[src/rtl/path_pkg.sv]
// Shared widths, record field offsets and FSM states for the path replayer.
// Optional build macro: PATH_REPLAY_LOOP_EN (see path_replayer).
package path_pkg;

  localparam int REC_W   = 7;
  localparam int DUR_W   = 4;
  localparam int NREC    = 15;
  localparam int DATA_W  = NREC * REC_W;
  localparam int DUR_LSB = 2;
  localparam int M2_BIT  = 1;
  localparam int M1_BIT  = 0;

  typedef enum logic [1:0] {
    IDLE = 2'd0,
    PLAY = 2'd1,
    FIN  = 2'd2
  } state_t;

  function automatic logic [3:0] clamp_num(input logic [3:0] n);
    logic [4:0] w;
    w = {1'b0, n};
    return (w > 5'(NREC)) ? 4'(NREC) : n;
  endfunction

  // Returns {M2, M1} of record idx.
  function automatic logic [1:0] rec_motors(input logic [DATA_W-1:0] d, input logic [3:0] idx);
    return {d[int'(idx)*REC_W + M2_BIT], d[int'(idx)*REC_W + M1_BIT]};
  endfunction

  function automatic logic [DUR_W-1:0] rec_dur(input logic [DATA_W-1:0] d, input logic [3:0] idx);
    return d[int'(idx)*REC_W + DUR_LSB +: DUR_W];
  endfunction

endpackage

[src/rtl/path_tick_timer.sv]
// Free-running prescaler: one-cycle tick every TICK_CYCLES clocks, restarted by clr.
module path_tick_timer #(
  parameter int TICK_CYCLES = 7644
) (
  input  logic clk,
  input  logic rst,
  input  logic clr,
  output logic tick
);

  logic [31:0] count;

  assign tick = (count == 32'(TICK_CYCLES - 1));

  always_ff @(posedge clk) begin
    if (rst || clr) begin
      count <= '0;
    end else if (tick) begin
      count <= '0;
    end else begin
      count <= count + 32'd1;
    end
  end

endmodule

[src/rtl/path_replayer.sv]
// Replays recorded M1/M2 levels oldest-first, each held for its recorded tick count.
// Define PATH_REPLAY_LOOP_EN to restart from the oldest record instead of finishing.
module path_replayer
  import path_pkg::*;
#(
  parameter int TICK_CYCLES = 7644,
  parameter int FINAL_TICKS = 15
) (
  input  logic              clk,
  input  logic              rst,
  input  logic              start,
  input  logic              abort,
  input  logic [DATA_W-1:0] data_in,
  input  logic [3:0]        num_rec,
  output logic              M1,
  output logic              M2,
  output logic              busy,
  output logic              done,
  output logic [3:0]        rec_idx
);

  state_t            state;
  logic [DATA_W-1:0] snap;
  logic [3:0]        nsnap;
  logic [3:0]        ptr;
  logic [3:0]        nr;
  logic [3:0]        nxt_ptr;
  logic [31:0]       seg_dur;
  logic [31:0]       tcnt;
  logic              tick;
  logic              expire;
  logic              load;

  // Record p's level lasts as long as the duration stored in the next-newer record.
  function automatic logic [31:0] hold_for(input logic [DATA_W-1:0] d, input logic [3:0] p);
    return (p == 4'd0) ? 32'(FINAL_TICKS) : 32'(rec_dur(d, p - 4'd1));
  endfunction

  assign nr      = clamp_num(num_rec);
  assign nxt_ptr = (ptr == 4'd0) ? (nsnap - 4'd1) : (ptr - 4'd1);
  assign expire  = (state == PLAY) &&
                   ((seg_dur == 32'd0) || (tick && (tcnt == seg_dur - 32'd1)));

`ifdef PATH_REPLAY_LOOP_EN
  assign load = (state == PLAY) && !abort && expire;
`else
  assign load = (state == PLAY) && !abort && expire && (ptr != 4'd0);
`endif

  path_tick_timer #(.TICK_CYCLES(TICK_CYCLES)) u_timer (
    .clk  (clk),
    .rst  (rst),
    .clr  ((state != PLAY) || load),
    .tick (tick)
  );

  always_ff @(posedge clk) begin
    if (rst) begin
      state   <= IDLE;
      snap    <= '0;
      nsnap   <= '0;
      ptr     <= '0;
      seg_dur <= '0;
      tcnt    <= '0;
      M1      <= 1'b0;
      M2      <= 1'b0;
      busy    <= 1'b0;
      done    <= 1'b0;
      rec_idx <= '0;
    end else begin
      if ((state != PLAY) || load) begin
        tcnt <= '0;
      end else if (tick) begin
        tcnt <= tcnt + 32'd1;
      end

      case (state)
        IDLE: begin
          done <= 1'b0;
          if (start && !abort) begin
            if (nr == 4'd0) begin
              done <= 1'b1;
            end else begin
              snap       <= data_in;
              nsnap      <= nr;
              ptr        <= nr - 4'd1;
              rec_idx    <= nr - 4'd1;
              {M2, M1}   <= rec_motors(data_in, nr - 4'd1);
              seg_dur    <= hold_for(data_in, nr - 4'd1);
              busy       <= 1'b1;
              state      <= PLAY;
            end
          end
        end

        PLAY: begin
          if (abort) begin
            {M2, M1} <= 2'b00;
            busy     <= 1'b0;
            state    <= IDLE;
          end else if (load) begin
            ptr      <= nxt_ptr;
            rec_idx  <= nxt_ptr;
            {M2, M1} <= rec_motors(snap, nxt_ptr);
            seg_dur  <= hold_for(snap, nxt_ptr);
          end else if (expire) begin
            {M2, M1} <= 2'b00;
            busy     <= 1'b0;
            done     <= 1'b1;
            state    <= FIN;
          end
        end

        FIN: begin
          done  <= 1'b0;
          state <= IDLE;
        end

        default: state <= IDLE;
      endcase
    end
  end

endmodule
[config.mk]
export PLATFORM = asap7
export DESIGN_NAME = path_replayer
export DESIGN_NICKNAME = d
export VERILOG_FILES = /design/src/rtl/path_pkg.sv /design/src/rtl/path_tick_timer.sv /design/src/rtl/path_replayer.sv
export SDC_FILE = /design/constraint.sdc
export NUM_CORES = 1
export LEC_CHECK = 0
export BUFFER_PORTS_ARGS = -buffer_cell BUFx2_ASAP7_75t_R
export CORE_MARGIN = 1.2
export CORE_UTILIZATION = 40
export CORNER = TC
export DETAILED_ROUTE_END_ITERATION = 10
export HOLD_SLACK_MARGIN = 2.0
export PLACE_DENSITY_LB_ADDON = 0.05
export SLEW_MARGIN = 20
export SYNTH_ARGS = -nofsm -noshare
export SYNTH_HDL_FRONTEND = slang
export SYNTH_SLANG_ARGS = --single-unit
[constraint.sdc]
# times in ps, capacitances in fF
create_clock -name clk -period 1320 [get_ports clk]
set_clock_uncertainty 15 [all_clocks]
set_input_delay 0 -clock clk [delete_from_list [all_inputs] [get_ports clk]]
set_output_delay 0 -clock clk [all_outputs]
set_load 5 [all_outputs]
[asap7_excerpts/config.mk]
# From asap7/config.mk (excerpt)
# The design's config.mk overrides what is set with ?=.
export DONT_USE_CELLS          = *x1p*_ASAP7* *xp*_ASAP7*
export DONT_USE_CELLS          += SDF* ICG*
export MIN_ROUTING_LAYER       ?= M2
export MIN_CLK_ROUTING_LAYER   ?= M4
export MAX_ROUTING_LAYER       ?= M7
[asap7_excerpts/tech.lef]
# From asap7/lef/asap7_tech_1x_201209.lef (excerpt)
LAYER M1
  TYPE ROUTING ;
  DIRECTION VERTICAL ;
  PITCH 0.036 ;
  WIDTH 0.018 ;
END M1
LAYER M2
  TYPE ROUTING ;
  DIRECTION HORIZONTAL ;
  WIDTH 0.018 ;
  PITCH 0.045 0.036 ;
END M2
LAYER M3
  TYPE ROUTING ;
  DIRECTION VERTICAL ;
  PITCH 0.036 ;
  WIDTH 0.018 ;
END M3
LAYER M4
  TYPE ROUTING ;
  DIRECTION HORIZONTAL ;
  PITCH 0.048 ;
  WIDTH 0.024 ;
END M4
LAYER M5
  TYPE ROUTING ;
  DIRECTION VERTICAL ;
  PITCH 0.048 ;
  WIDTH 0.024 ;
END M5
LAYER M6
  TYPE ROUTING ;
  DIRECTION HORIZONTAL ;
  PITCH 0.064 ;
  WIDTH 0.032 ;
END M6
LAYER M7
  TYPE ROUTING ;
  DIRECTION VERTICAL ;
  PITCH 0.064 ;
  WIDTH 0.032 ;
  TYPE ROUTING ;
  DIRECTION VERTICAL ;
END M7
# From asap7/lef/asap7sc7p5t_28_R_1x_220121a.lef (excerpt)
SITE asap7sc7p5t
  CLASS CORE ;
  SIZE 0.054 BY 0.270 ;
END asap7sc7p5t
[asap7_excerpts/setRC.tcl]
# From asap7/setRC.tcl (excerpt)
# kohm/um and fF/um, for estimates until the routed wires are extracted.
set_layer_rc -layer M2 -resistance 4.62311E-02 -capacitance 1.84542E-01
set_layer_rc -layer M3 -resistance 3.63251E-02 -capacitance 1.53955E-01
set_layer_rc -layer M4 -resistance 2.03083E-02 -capacitance 1.89434E-01
set_layer_rc -layer M5 -resistance 1.93005E-02 -capacitance 1.71593E-01
set_layer_rc -layer M6 -resistance 1.18619E-02 -capacitance 1.76146E-01
set_layer_rc -layer M7 -resistance 1.25311E-02 -capacitance 1.47030E-01
set_wire_rc -signal -resistance 3.23151E-02 -capacitance 1.73323E-01
set_wire_rc -clock -resistance 5.13971E-02 -capacitance 1.44549E-01
[asap7_excerpts/cells.lib]
/* Excerpt of the cell library that the flow read, with its values unchanged. Cells: for some kinds
   of gate, the type with the most instances after synthesis (run 1). It also covers part of the
   worst setup path after layout (run 1). Delay tables are given for some arcs of that path. Of an
   arc's conditions, only those that set its delay on the path are kept. Units and nominal
   conditions, the same in each file, are given once. Other cells, attributes and tables are
   omitted. */
/* asap7/lib/NLDM/asap7sc7p5t_AO_RVT_TT_nldm_211120.lib.gz */
library (asap7sc7p5t_AO_RVT_TT_nldm_211120) {
  delay_model : table_lookup;
  capacitive_load_unit (1,ff);
  leakage_power_unit : "1pW";
  time_unit : "1ps";
  voltage_unit : "1V";
  nom_temperature : 25;
  nom_voltage : 0.7;
  operating_conditions (PVT_0P7V_25C) {
    process : 1;
    temperature : 25;
    voltage : 0.7;
  }
  lu_table_template (delay_template_7x7_x1) {
    variable_1 : input_net_transition;
    variable_2 : total_output_net_capacitance;
  }
  cell (AO21x1_ASAP7_75t_R) {
    area : 0.08748;
    pin (Y) {
      direction : output;
      function : "(A1 * A2) + (B)";
      timing () {
        related_pin : "A1";
        timing_sense : positive_unate;
        timing_type : combinational;
        cell_fall (delay_template_7x7_x1) {
          index_1 ("5, 10, 20, 40, 80, 160, 320");
          index_2 ("0.72, 1.44, 2.88, 5.76, 11.52, 23.04, 46.08");
          values ( \
            "19.7031, 22.7409, 27.9998, 37.6705, 56.4655, 93.8288, 168.438", \
            "21.1685, 24.2102, 29.479, 39.152, 57.9507, 95.3155, 169.927", \
            "24.4273, 27.4572, 32.7291, 42.4191, 61.2048, 98.5724, 173.187", \
            "29.9196, 33.0527, 38.3962, 48.1216, 66.9248, 104.294, 178.916", \
            "37.4254, 40.6912, 46.1233, 55.9614, 74.99, 112.415, 187.007", \
            "47.9508, 51.4268, 57.055, 66.9553, 86.0345, 123.617, 198.318", \
            "62.997, 66.9094, 72.9047, 83.1086, 101.932, 139.464, 214.216" \
          );
        }
      }
    }
    pin (A1) {
      direction : input;
      capacitance : 0.556025;
      rise_capacitance : 0.556025;
      fall_capacitance : 0.547479;
    }
    pin (A2) {
      direction : input;
      capacitance : 0.57002;
      rise_capacitance : 0.57002;
      fall_capacitance : 0.56961;
    }
    pin (B) {
      direction : input;
      capacitance : 0.570737;
      rise_capacitance : 0.56451;
      fall_capacitance : 0.570737;
    }
  }
}
/* asap7/lib/NLDM/asap7sc7p5t_OA_RVT_TT_nldm_211120.lib.gz */
library (asap7sc7p5t_OA_RVT_TT_nldm_211120) {
  lu_table_template (delay_template_7x7_x1) {
    variable_1 : input_net_transition;
    variable_2 : total_output_net_capacitance;
  }
  cell (OA211x2_ASAP7_75t_R) {
    area : 0.11664;
    leakage_power () {
      value : 158.446;
    }
    pin (Y) {
      direction : output;
      function : "(A1 * B * C) + (A2 * B * C)";
    }
    pin (A1) {
      direction : input;
      capacitance : 0.488092;
      rise_capacitance : 0.483123;
      fall_capacitance : 0.488092;
    }
    pin (A2) {
      direction : input;
      capacitance : 0.516908;
      rise_capacitance : 0.516651;
      fall_capacitance : 0.516908;
    }
    pin (B) {
      direction : input;
      capacitance : 0.393812;
      rise_capacitance : 0.393812;
      fall_capacitance : 0.387549;
    }
    pin (C) {
      direction : input;
      capacitance : 0.404454;
      rise_capacitance : 0.404454;
      fall_capacitance : 0.395856;
    }
  }
  cell (OA21x2_ASAP7_75t_R) {
    area : 0.10206;
    pin (Y) {
      direction : output;
      function : "(A1 * B) + (A2 * B)";
      timing () {
        related_pin : "B";
        timing_sense : positive_unate;
        timing_type : combinational;
        when : "(A1 * !A2)";
        cell_fall (delay_template_7x7_x1) {
          index_1 ("5, 10, 20, 40, 80, 160, 320");
          index_2 ("1.44, 2.88, 5.76, 11.52, 23.04, 46.08, 92.16");
          values ( \
            "16.9089, 19.8966, 25.0504, 34.6623, 53.4749, 90.9577, 165.795", \
            "18.7101, 21.695, 26.8477, 36.534, 55.3382, 92.8392, 167.642", \
            "22.3075, 25.2924, 30.4652, 40.0904, 58.9273, 96.4172, 171.268", \
            "28.3945, 31.4929, 36.7573, 46.3906, 65.257, 102.726, 177.593", \
            "36.7889, 40.1235, 45.6043, 55.4034, 74.2957, 111.751, 186.578", \
            "48.1863, 51.918, 57.7729, 67.7989, 86.6876, 124.128, 198.964", \
            "63.6884, 67.9923, 74.4557, 84.8882, 103.901, 141.344, 216.153" \
          );
        }
      }
    }
    pin (A1) {
      direction : input;
      capacitance : 0.554684;
      rise_capacitance : 0.547145;
      fall_capacitance : 0.554684;
    }
    pin (A2) {
      direction : input;
      capacitance : 0.584891;
      rise_capacitance : 0.583924;
      fall_capacitance : 0.584891;
    }
    pin (B) {
      direction : input;
      capacitance : 0.572654;
      rise_capacitance : 0.572654;
      fall_capacitance : 0.565111;
    }
  }
}
/* asap7/lib/NLDM/asap7sc7p5t_SEQ_RVT_TT_nldm_220123.lib */
library (asap7sc7p5t_SEQ_RVT_TT_nldm_220123) {
  cell (DFFHQNx1_ASAP7_75t_R) {
    area : 0.2916;
    leakage_power () {
      value : 229.737;
    }
    pin (QN) {
      direction : output;
      function : "IQN";
    }
    pin (CLK) {
      direction : input;
      capacitance : 0.474736;
      rise_capacitance : 0.474467;
      fall_capacitance : 0.474736;
    }
    pin (D) {
      direction : input;
      capacitance : 0.558822;
      rise_capacitance : 0.558822;
      fall_capacitance : 0.555706;
    }
    ff (IQN,IQNN) {
      clocked_on : "CLK";
      next_state : "!D";
    }
  }
}
/* asap7/lib/NLDM/asap7sc7p5t_SIMPLE_RVT_TT_nldm_211120.lib.gz */
library (asap7sc7p5t_SIMPLE_RVT_TT_nldm_211120) {
  cell (NAND2x1_ASAP7_75t_R) {
    area : 0.08748;
    leakage_power () {
      value : 91.2355;
    }
    pin (Y) {
      direction : output;
      function : "(!A) + (!B)";
    }
    pin (A) {
      direction : input;
      capacitance : 0.990183;
      rise_capacitance : 0.990183;
      fall_capacitance : 0.953971;
    }
    pin (B) {
      direction : input;
      capacitance : 0.990331;
      rise_capacitance : 0.988843;
      fall_capacitance : 0.990331;
    }
  }
}
# Word level (Yosys, flattened, before mapping)
# Cells that the tools add are included.
# totals
regBits,215
inputBits,113
elab_cells,128
# classes
add_sub_neg,12
n_mul,4
magnitude_cmp,4
eq_ne,14
shifts,2
muxes,53
bitwise_logic,1
n_reduce_logical,27
# op_table
operator,n
105-bit by 9-bit indexed part select with 4-bit output,2
32-bit 2-to-1 mux,4
32-bit by 1-bit adder with 32-bit output (second input constant),2
32-bit by 2-bit adder with 32-bit output (second input constant),2
32-bit by 9-bit < comparator with 1-bit output (second input constant),2
32-bit case mux with 2 select lines,1
32-bit by 13-bit equality test with 1-bit output (second input constant),1
32-bit equality test,1
32-bit zero test,1
32-bit by 1-bit subtractor with 32-bit output (second input constant),1
1-bit binary-select mux with 7-bit select,4
4-bit by 3-bit multiplier with 7-bit output (second input constant),4
4-bit 2-to-1 mux,7
1-bit 2-to-1 mux,26
4-bit by 1-bit subtractor with 4-bit output (second input constant),5
7-bit by 2-bit adder with 8-bit output (second input constant),2
4-bit zero test,4
7-bit by 8-bit < comparator with 1-bit output (second input constant),2
2-bit != test (second input constant),6
4-bit AND reduction,3
2-bit 2-to-1 mux,5
5-bit AND reduction,2
4-bit case mux with 2 select lines,1
1-bit logical AND,6
17 further kinds,23

# Longest topological paths before layout
# Gate-level depths: netlist (run 1).
# depth
ltp_word,10
mapped_depth,13
mapped_depth_nobuf,10

# Hierarchy
# A second synthesis (run 1) with hierarchy kept.
# hier_totals
cells_unflattened,1672
area_unflattened_um2,198.930
# modules_own_cells
mod,n_inst,cells_each,area_per_inst_um2,seq_area_each_um2
path_replayer,1,1513,176.987,44.906
path_tick_timer,1,159,21.943,9.331

# Worst setup path before layout (run 1)
# OpenSTA, ideal clock, no wires.
# synth_path
path_type,reg2reg
from,register u_timer.count[0]
to,register u_timer.count[31]
t_arrival_ps,502.4
required_ps,1290.0
path_slack_ps,787.6
path_stages_with_launch,12
n_path_buf,1
period_less_slack_ps,532.4
cell_sequence,DFFHQNx1 > OR5x1 > OR5x1 > BUFx3 > OR4x1 > OR3x1 > OR3x1 > OR3x1 > OR4x1 > OR2x2 > XOR2x2 > AND2x4
# synth_between
elab_chain_len,9
elab_cells_between_ends,10
cone_classes,add/sub: 1; eq/ne: 1; reduce/logical: 8
# synth_lines
item,line_no,source
"start, declared",path_tick_timer.sv:11,logic [31:0] count;
"start signal, assigned",path_tick_timer.sv:21,count <= count + 32'd1;
"parallel branches: the longest is 9 deep, another holds 32-bit by 1-bit adder with 32-bit output",n/a,
# Several ways; the timed one is not identified.
# A chain may end at the register's enable or synchronous reset.

# Worst setup path in the final report (run 1)
# layout_path
from,register ptr[1]
to,register M2
# layout_between
elab_chain_len,10
elab_cells_between_ends,15
cone_classes,add/sub: 2; mul: 1; eq/ne: 1; mux: 7; reduce/logical: 4
# layout_lines
item,line_no,source
"start, declared",path_replayer.sv:25,logic [3:0] ptr;
"start signal, assigned",path_replayer.sv:86,ptr <= nr - 4'd1;
"start signal, assigned",path_replayer.sv:102,ptr <= nxt_ptr;
4-bit by 1-bit subtractor with 4-bit output / 4-bit zero test (equally long branches),path_replayer.sv:40,assign nxt_ptr = (ptr == 4'd0) ? (nsnap - 4'd1) : (ptr - 4'd1);
4-bit 2-to-1 mux,path_replayer.sv:40,
4-bit by 3-bit multiplier with 7-bit output,path_pkg.sv:27,"return {d[int'(idx)*REC_W + M2_BIT], d[int'(idx)*REC_W + M1_BIT]};"
32-bit by 2-bit adder with 32-bit output,path_pkg.sv:27,
1-bit binary-select mux with 7-bit select,path_pkg.sv:27,
1-bit 2-to-1 mux (not written as such) (2 in series),path_pkg.sv:27,
1-bit 2-to-1 mux,path_replayer.sv:101,end else if (load) begin
1-bit 2-to-1 mux,path_replayer.sv:97,if (abort) begin
1-bit case mux with 2 select lines,path_replayer.sv:77,case (state)
"end signal, assigned",path_replayer.sv:88,"{M2, M1} <= rec_motors(data_in, nr - 4'd1);"
"end signal, assigned",path_replayer.sv:104,"{M2, M1} <= rec_motors(snap, nxt_ptr);"
"end, declared",path_replayer.sv:16,"output logic M2,"
# Parallel ways exist; a longest one is shown, timed or not. The select of a mux whose other input is x is not followed.

# The excerpt's cells in the synthesized netlist (run 1)
# synth_cells_by_type
cell_type,n,area_um2
NAND2x1,236,20.645
OA211x2,219,25.544
DFFHQNx1,187,54.529
AO21x1,140,12.247
OA21x2,54,5.511
other types (36),928,88.034
all cells,1764,206.511

# Worst setup path after layout (run 1), arc by arc
# With extracted wires. A load is pins plus wire; the timer also models wire resistance, so a delay can differ from the table's value at that load.
# layout_launch
path_type,reg2reg
launch_clock_arrival_ps,81.4
# layout_path_arcs
cell_type,arc,edge_in_out,wire_delay_in_ps,in_slew_ps,load_fF,arc_delay_ps
DFFHQNx1,CLK->QN,rise->fall,0.0,14.5,11.22,93.6
AND2x2,A->Y,fall->fall,1.3,92.1,2.09,45.6
AO31x2,A3->Y,fall->fall,0.2,15.0,42.86,80.0
BUFx3,A->Y,fall->fall,3.0,169.6,43.39,86.3
AO21x1,A1->Y,fall->fall,16.3,128.0,1.84,48.6
OA21x2,B->Y,fall->fall,0.1,19.8,12.05,40.0
OA211x2,C->Y,fall->fall,0.6,49.3,0.76,51.2
AO21x1,B->Y,fall->fall,0.1,13.4,0.76,23.0
OA211x2,A2->Y,fall->fall,0.1,11.0,0.92,31.7
AOI211x1,B->Y,fall->rise,0.1,13.5,0.63,14.6
OA211x2,A2->Y,rise->rise,0.1,25.6,0.65,29.3
AO21x1,A2->Y,rise->rise,0.1,10.8,0.62,18.1
# layout_path_end
t_arrival_ps,665.2
required_ps,1374.4
path_slack_ps,709.2

==> results.json, run 1 <==
{
  "tritoncts": "done",
  "route.detailed.drc": 0,
  "critPathKind": "reg -> reg",
  "cp-end-kind": "flip-flop",
  "p_sw_share_pct": 33.33,
  "power_leakage_nw": 227.1,
  "antenna_left": 0,
  "tightest_slew_ps": 247.0,
  "pwr-share-comb_pct": 38.4,
  "final_common_cell": "BUFx2",
  "arrival_ps": 665,
  "floorplan.initialDensity_pct": 40.73,
  "avgSynthCellArea_um2": 0.1171,
  "synthSimpleGateAreaFrac_pct": 29.78,
  "pin_count": 121,
  "utilization_pct": 49.89,
  "fmax_mhz": 1637,
  "critPathMaxFanout": 54,
  "powerDensity_mw_per_mm2": 2380,
  "min_path_type": "in -> reg",
  "die_h_um": 25.12,
  "grt_max_degree": 90,
  "insertion_delay_ps": 84,
  "hold_violations": 0,
  "drv_slew": 0,
  "wire_per_inst_um": 2.935,
  "layout_common_cells": "BUFx2, NAND2x1, OA211x2",
  "outcome": "finished clean",
  "globalRouteTotalUtil_pct": 12.89,
  "vias": 19610,
  "synth_area_um2": 206.5,
  "fillCellCount": 2738,
  "antenna_cells": 0,
  "slew_headroom_pct": 22.81,
  "drt_pre_antenna_iters": 7,
  "synth_comb_area_leader": "compound AO/OA/AOI/OAI gates",
  "synth-main-ff-cell": "DFFHQNx1",
  "syn_to_final_growth_pct": 22.50,
  "dp_hpwl_um": 4922,
  "ctsResizeCount": 0,
  "yosys.area_share.adder_pct": 0.06354,
  "cap_violations": 0,
  "placed_cells": 1928,
  "p_sw_w": 0.0002007,
  "synth.distinct_cells": 41,
  "dieArea_um2": 631.1,
  "synth_compound_area_share_pct": 33.53,
  "cts.sinks": 187,
  "instances_no_fill": 2405,
  "critPathLaunchType": "flip-flop",
  "root_buffer": "BUFx8",
  "cp_slowest_cell": "DFFHQNx1",
  "critPathMaxStageDelay_ps": 94,
  "final_layout_size_suffix_gt1_share_pct": 52.52,
  "cts_buffer_depth": 2,
  "nets": 2340,
  "internal_power_w": 0.0004012,
  "cts_setup_buffers": 0,
  "cts_made_buffers": 17,
  "syn_nets": 1877,
  "viasPerCell": 8.152,
  "fin_area_um2": 253.0,
  "critical_path_required_ps": 1374,
  "finalPower_w": 0.0006021,
  "grt-ovfl-total": 0,
  "drt_iter0_markers": 585,
  "cts-hold-fix-buffers": 393,
  "die_x_um": 25.12,
  "grt_setup_unrepaired": "false",
  "postRouteWirelength_um": 7058,
  "p_seq_share_pct": 31.9,
  "async_reset_ff_share_pct": 0,
  "synthDominantCellAreaShare_pct": 26.40,
  "finalSetupViolations": 0,
  "regArea_um2": 54.53,
  "core_area_um2": 507.0,
  "post_dp_cell_area_um2": 211.7,
  "synth_area_leaders": "DFFHQNx1, OA211x2, NAND2x1, AO21x1, AND2x2",
  "synth_warnings": 1,
  "fin_crit_sh_pct": 46.27,
  "place_congestion": 0.5928,
  "core.rowCount": 83,
  "htreeDepth": 4,
  "seq_area_frac_synth_pct": 26.40,
  "portBuffers": 120,
  "grt_pass1_wl_um": 10140,
  "crit_chain": "AND2x2 > AO31x2 > BUFx3 > AO21x1 > OA21x2 > OA211x2 > AO21x1 > OA211x2 > AOI211x1 > OA211x2 > AO21x1",
  "synth_xor_area_share_pct": 2.796,
  "vdd.ir_drop.worst_uv": 956.3,
  "finalCriticalPeriod_ps": 610.8,
  "synth-seq-cells": 187,
  "synthCells": 1764,
  "tns_ps": 0,
  "pwr-share-clk_pct": 29.8,
  "grt_pass1_vias": 17080,
  "multiInputGateArea_um2": 136.6,
  "yosys.area.top_type": "DFFHQNx1",
  "clkTransAtPathRegs_ps": 15
}
[sequential cells by signal (all words and copies together), names as in the netlist]
name           flops
u_timer.count     32
done               1
tcnt              32
snap             105
seg_dur            4
state              2
nsnap              4
busy               1
M1                 1
ptr                4
M2                 1
[metrics by stage]
| step | hold WS (ps) | setup WS [ps] |
|---|---|---|
| 2_1_floorplan | 4.403 | 787.6 |
| 3_3_place_gp | 15.20 | 711.7 |
| 3_5_place_dp | 15.77 | 705.8 |
| 4_1_cts | -14.72 | 709.6 |
| 5_1_grt | 3.071 | 693.6 |
| 6_report | 5.276 | 709.2 |
[power by group through the flow]
stage | logic (W) | clock network (W) | registers [W]
finish | 0.000231 | 0.000179 | 0.000192
global placement | 0.000201 | 0 | 0.000197
CTS | 0.000222 | 0.000181 | 0.000192
detailed placement | 0.000201 | 0 | 0.000197
floorplan | 0.000170 | 0 | 0.000193
global route | 0.000238 | 0.000187 | 0.000192
[cells in the mapped netlist (19+ instances only)]
| library cell | instances |
|---|---|
| AND3x1 | 72 |
| DFFHQNx1 | 187 |
| OR3x1 | 80 |
| XNOR2x2 | 21 |
| AND4x1 | 19 |
| AO32x1 | 29 |
| NOR2x1 | 24 |
| OA21x2 | 54 |
| AO21x1 | 140 |
| NAND2x1 | 236 |
| INVx1 | 117 |
| OR2x2 | 72 |
| AO221x1 | 27 |
| AND2x2 | 139 |
| OA211x2 | 219 |
| BUFx2 | 139 |
| OR4x1 | 22 |
| OAI21x1 | 36 |
[critical path: cells and delay by family, from the launching register on]
family	cells	cell delay [ps]
buffers and inverters	1	86
AOI/OAI and AO/OA	9	336
and+or+nand+nor	1	46
DFF	1	94
[final cells by class]
cell class	instances	area share, %
Clock buffer	23	2.478
Sequential cell	187	21.55
Multi-Input combinational cell	1320	54.01
Tap cell	166	1.913
Inverter	117	2.034
Clock inverter	8	0.5821
Timing Repair Buffer	584	17.42
[path summary, 6_finish.rpt]
check,start,endpoint,slack (ps),depth (start not counted)
setup / recovery,ptr[1],M2,709,11
hold / removal,data_in[61],snap[61],5,5
setup reg to reg,ptr[1],M2,709,11
hold reg to reg,u_timer.count[11],u_timer.count[11],50,2
[kinds of logic (layout without fill, tap and decap cells)]
| group | Yosys count | count (layout) |
|---|---|---|
| XOR/XNOR | 36 | 36 |
| flip-flops | 187 | 187 |
| AND/OR/NAND/NOR | 686 | 686 |
| adder cells (fa/ha/maj) | 1 | 1 |
| buffers and inverters | 257 | 732 |
| AO/OA/AOI/OAI | 597 | 597 |
[metal layers]
| layer | up-vias | share of wire, % | track usage (%) | wire [µm] |
|---|---|---|---|---|
| M3 | 1303 | 50 | 26.31 | 3500 |
| M5 | 4 | 2.6 | 2.970 | 186 |
| M2 | 10850 | 38 | 29.84 | 2685 |
| M7 | - | 0 | 0 | 0 |
| M4 | 151 | 9.7 | 3.415 | 682 |
| M6 | 0 | 0.043 | 0 | 3 |
| M1 | 7302 | - | - | - |
Note: power is estimated with default switching activity, not from simulation.
==> run 2: changes to the inputs <==
Clock period 1320 ps to 560 ps, I/O delays scaled along.
==> run 2 against run 1 <==
  * Power grew 140%
  * Non-clock buffer count rose by 24
  * Sequential share of layout area is 0.18 points lower
  * Largest cell class unchanged
  * Highest routed layer is now M5
==> results.json, run 2 (synthesis results as in run 1) <==
{
  "drt_iter0_markers": 570,
  "clkTransAtPathRegs_ps": 15,
  "antenna_cells": 0,
  "drv_slew": 0,
  "outcome": "finished clean",
  "slew_headroom_pct": 30.99,
  "core_area_um2": 507.0,
  "portBuffers": 120,
  "htreeDepth": 4,
  "arrival_ps": 587,
  "ctsResizeCount": 0,
  "hold_violations": 0,
  "fin_ws_ps": 27.50,
  "floorplan.initialDensity_pct": 40.73,
  "globalRouteTotalUtil_pct": 12.81,
  "cp-end-kind": "flip-flop",
  "pre_cts_slack_ps": 29.34,
  "tritoncts": "done",
  "critPathKind": "reg -> reg",
  "die_h_um": 25.12,
  "finalCriticalPeriod_ps": 532.5,
  "pwr-share-comb_pct": 37.5,
  "p_seq_share_pct": 31.1,
  "critical_path_required_ps": 614,
  "min_path_type": "in -> reg",
  "critPathMaxFanout": 5,
  "antenna_left": 0,
  "postRouteWirelength_um": 6996,
  "p_sw_w": 0.0004644,
  "largest_registers": "snap (105), tcnt (32), u_timer.count (32)",
  "finalSetupViolations": 0,
  "die_x_um": 25.12,
  "tns_ps": 0,
  "final_layout_size_suffix_gt1_share_pct": 53.03,
  "pwr-share-clk_pct": 31.3,
  "vdd.ir_drop.worst_uv": 2257,
  "cap_violations": 0,
  "grt_pass1_wl_um": 10070,
  "fmax_mhz": 1878,
  "dp_hpwl_um": 5096,
  "drt_pre_antenna_iters": 4,
  "route.detailed.drc": 0,
  "cts_buffer_depth": 2,
  "final_common_cell": "BUFx2",
  "power_leakage_nw": 230.7,
  "grt_pass1_vias": 17030,
  "tightest_slew_ps": 220.8,
  "core.rowCount": 83,
  "grt_max_degree": 69,
  "vias": 19730,
  "insertion_delay_ps": 86,
  "grt-ovfl-total": 0,
  "regMostFlops": "snap",
  "syn_to_final_growth_pct": 23.53,
  "grt_setup_unrepaired": "false",
  "layout_common_cells": "BUFx2, NAND2x1, OA211x2",
  "powerDensity_mw_per_mm2": 5684,
  "critPathLaunchType": "flip-flop",
  "cts_made_buffers": 17,
  "nets": 2364,
  "internal_power_w": 0.0009854,
  "p_sw_share_pct": 32.03,
  "cts.sinks": 187,
  "wire_per_inst_um": 2.880,
  "largest_reg_flops": 105,
  "dieArea_um2": 631.1,
  "viasPerCell": 8.121,
  "root_buffer": "BUFx8",
  "pin_count": 121,
  "place_congestion": 0.6007,
  "utilization_pct": 50.31,
  "fin_crit_sh_pct": 95.09
}
==> run 2: worst max-delay path, cell delays in order (launching register included) <==
cell	delay [ps]
DFFHQNx1	61
OR5x1	66
OR5x1	56
OR4x1	52
OR3x1	46
OR3x1	45
OR3x1	45
OR4x1	49
OR2x2	29
XOR2x2	34
AND2x4	18
==> run 2: per-layer routing <==
layer / track usage, % / routed length, µm / up-vias
M3: 26.16 / 3439 / 1279
M7: 0 / 0 / -
M4: 3.373 / 657 / 159
M5: 2.926 / 197 / 0
M6: 0 / 0 / 0
M1: - / - / 7350
M2: 29.69 / 2702 / 10940
==> run 2: final cells by class <==
class | instances | area (µm²)
repair buffers | 608 | 45.69
multi-input cells | 1320 | 136.6
clock inverters | 4 | 0.8165
well taps | 166 | 4.841
inverters | 117 | 5.147
clock buffers | 27 | 7.436
fillers | 2775 | 251.9
flip-flops and latches | 187 | 54.53
==> run 2: timing repair <==
item,CTS,global route
hold buffers,399,40
hold endpoints to repair,159,40
setup buffers,0,0
==> run 2: final timing paths <==
path                     start                 to  slack (ps)  cells after the start
min                data_in[87]           snap[87]           5                      6
max reg2reg   u_timer.count[3]  u_timer.count[31]          28                     10
min reg2reg  u_timer.count[11]  u_timer.count[11]          50                      2
max           u_timer.count[3]  u_timer.count[31]          28                     10
==> run 2: power by group through the flow <==
stage          combinational (W)  clock [W]  sequential, W
5_1_grt                 0.000560   0.000473       0.000452
3_3_place_gp            0.000481          0       0.000462
3_5_place_dp            0.000481          0       0.000462
6_report                0.000544   0.000454       0.000451
4_1_cts                 0.000532   0.000460       0.000451
2_1_floorplan           0.000400          0       0.000454
==> run 2: per-stage QoR <==
stage | hold slack (ps) | instances | total power [W] | instance area, µm²
after detailed placement | 14.69 | 1959 | 0.0009432 | 214.9
after global routing | 2.636 | 2429 | 0.001485 | 255.1
final | 5.145 | 2429 | 0.001450 | 255.1
after floorplan | 4.403 | 1764 | 0.0008540 | 206.5
after global placement | 15.08 | 1959 | 0.0009434 | 214.9
after CTS | -12.93 | 2389 | 0.001443 | 252.2
==> run 3: changes to the inputs <==
==> constraint.sdc (replaced) <==
# times in ps, capacitances in fF
create_clock -name clk -period 560 [get_ports clk]
set_clock_uncertainty 15 [all_clocks]
set_input_delay 112 -clock clk [delete_from_list [all_inputs] [get_ports clk]]
set_output_delay 112 -clock clk [all_outputs]
set_load 5 [all_outputs]
==> run 3 against run 2 <==
  * Cell area down 12%
  * First-iteration DRC count increased by 12%
  * Sequential cell count stayed put
  * Register-to-register slack got worse by 3 ps
  * Critical endpoint unchanged
==> results.json, run 3 (synthesis results as in run 1) <==
{
  "largest_reg_flops": 105,
  "r2r-end": "u_timer.count[31]",
  "post_dp_cell_area_um2": 215.7,
  "cts_buffer_depth": 2,
  "cts.sinks": 187,
  "postRouteWirelength_um": 6646,
  "slew_headroom_pct": 44.71,
  "min_path_type": "in -> reg",
  "hold_depth": 2,
  "critical_path_required_ps": 614,
  "portBuffers": 120,
  "globalRouteTotalUtil_pct": 12.24,
  "drt_iter0_markers": 641,
  "layout_common_cells": "NAND2x1, OA211x2, DFFHQNx1",
  "arrival_ps": 590,
  "finalCriticalPeriod_ps": 535.3,
  "dp_hpwl_um": 5111,
  "fin_area_um2": 224.3,
  "r2r_start": "u_timer.count[3]",
  "antenna_cells": 0,
  "min_from": "rst",
  "place_congestion": 0.5965,
  "utilization_pct": 44.23,
  "htreeDepth": 4,
  "powerDensity_mw_per_mm2": 6296,
  "drt_pre_antenna_iters": 6,
  "cts_setup_buffers": 0,
  "regArea_um2": 54.53,
  "instances_no_fill": 1996,
  "vias": 17810,
  "r2r_slack_ps": 25,
  "root_buffer": "BUFx8",
  "critPathLaunchType": "flip-flop",
  "fillCellCount": 2669,
  "dieArea_um2": 631.1,
  "vdd.ir_drop.worst_uv": 2956,
  "final_layout_size_suffix_gt1_share_pct": 41.91,
  "clkTransAtPathRegs_ps": 15,
  "core_area_um2": 507.0,
  "syn_to_final_growth_pct": 8.606,
  "fmax_mhz": 1868,
  "ctsResizeCount": 0,
  "viasPerCell": 8.925,
  "grt-ovfl-total": 0,
  "cts_made_buffers": 17,
  "grt_max_degree": 83,
  "die_h_um": 25.12,
  "largest_registers": "snap (105), tcnt (32), u_timer.count (32)",
  "regMostFlops": "snap",
  "multiInputGateArea_um2": 136.6,
  "drv_slew": 0,
  "pin_count": 121,
  "finalSetupViolations": 0,
  "tritoncts": "done",
  "reg2reg_depth": 10,
  "grt_pass1_wl_um": 9467,
  "pre_cts_slack_ps": 29.28,
  "grt_pass1_vias": 15300,
  "critPathMaxFanout": 5,
  "wire_per_inst_um": 3.330,
  "tightest_slew_ps": 176.9,
  "fin_ws_ps": 24.67,
  "outcome": "finished clean",
  "grt_setup_unrepaired": "false",
  "insertion_delay_ps": 85,
  "nets": 1930,
  "route.detailed.drc": 0,
  "cap_violations": 0,
  "die_x_um": 25.12,
  "critPathKind": "reg -> reg",
  "tns_ps": 0,
  "antenna_left": 0,
  "cts-hold-fix-buffers": 0,
  "whs_endpoint": "seg_dur[0]",
  "placed_cells": 1964,
  "power_leakage_nw": 198.7,
  "hold_violations": 0,
  "cp-end-kind": "flip-flop",
  "final_common_cell": "NAND2x1",
  "floorplan.initialDensity_pct": 40.73,
  "fin_crit_sh_pct": 95.59,
  "core.rowCount": 83
}
-- run 3: changes by cell type in the layout (fill, tap and decap cells not counted), sizes merged --
cell	delta
BUF	-438
INV	+5
-- run 3: worst max path at each step --
stage	start	end	depth (start not counted)
finish	u_timer.count[3]	u_timer.count[31]	10
global route	u_timer.count[3]	u_timer.count[31]	10
CTS	u_timer.count[3]	u_timer.count[31]	10
detailed placement	u_timer.count[3]	u_timer.count[31]	10
global placement	u_timer.count[3]	u_timer.count[31]	10
floorplan	u_timer.count[0]	u_timer.count[31]	11
-- run 3: worst max-delay path, stage by stage, from the launching register on --
cell,delay [ps]
DFFHQNx1,61
OR5x1,65
OR5x1,56
OR4x1,53
OR3x1,46
OR3x1,45
OR3x1,45
OR4x1,50
OR2x2,30
XOR2x2,34
AND2x4,18
-- run 3: final cells by class --
| cell class | instances | area share [%] |
|---|---|---|
| Clock inverter | 9 | 0.6436 |
| Tap cell | 166 | 2.158 |
| Timing Repair Buffer | 174 | 6.481 |
| Sequential cell | 187 | 24.31 |
| Inverter | 117 | 2.295 |
| Clock buffer | 23 | 3.185 |
| Multi-Input combinational cell | 1320 | 60.92 |
-- run 3: report_power, final --
part           internal (W)  switching, W  leakage [nW]
sequential         0.000425     0.0000261          41.6
clock              0.000285      0.000182          12.6
combinational      0.000238      0.000256           144
total              0.000948      0.000464           199
-- run 3: routing by layer --
metal | routed length [µm] | GRT usage, %
M7 | 0 | 0
M6 | 0 | 0
M5 | 187 | 2.863
M4 | 658 | 3.777
M3 | 3189 | 24.29
M2 | 2611 | 28.62
-- run 3: per-stage QoR --
stage / hold slack, ps / power [W]
after floorplan: 47.66 / 0.0008540
after global placement: 49.96 / 0.0009509
after detailed placement: 50.16 / 0.0009500
after CTS: 29.23 / 0.001411
after global routing: 33.73 / 0.001445
final: 37.14 / 0.001412
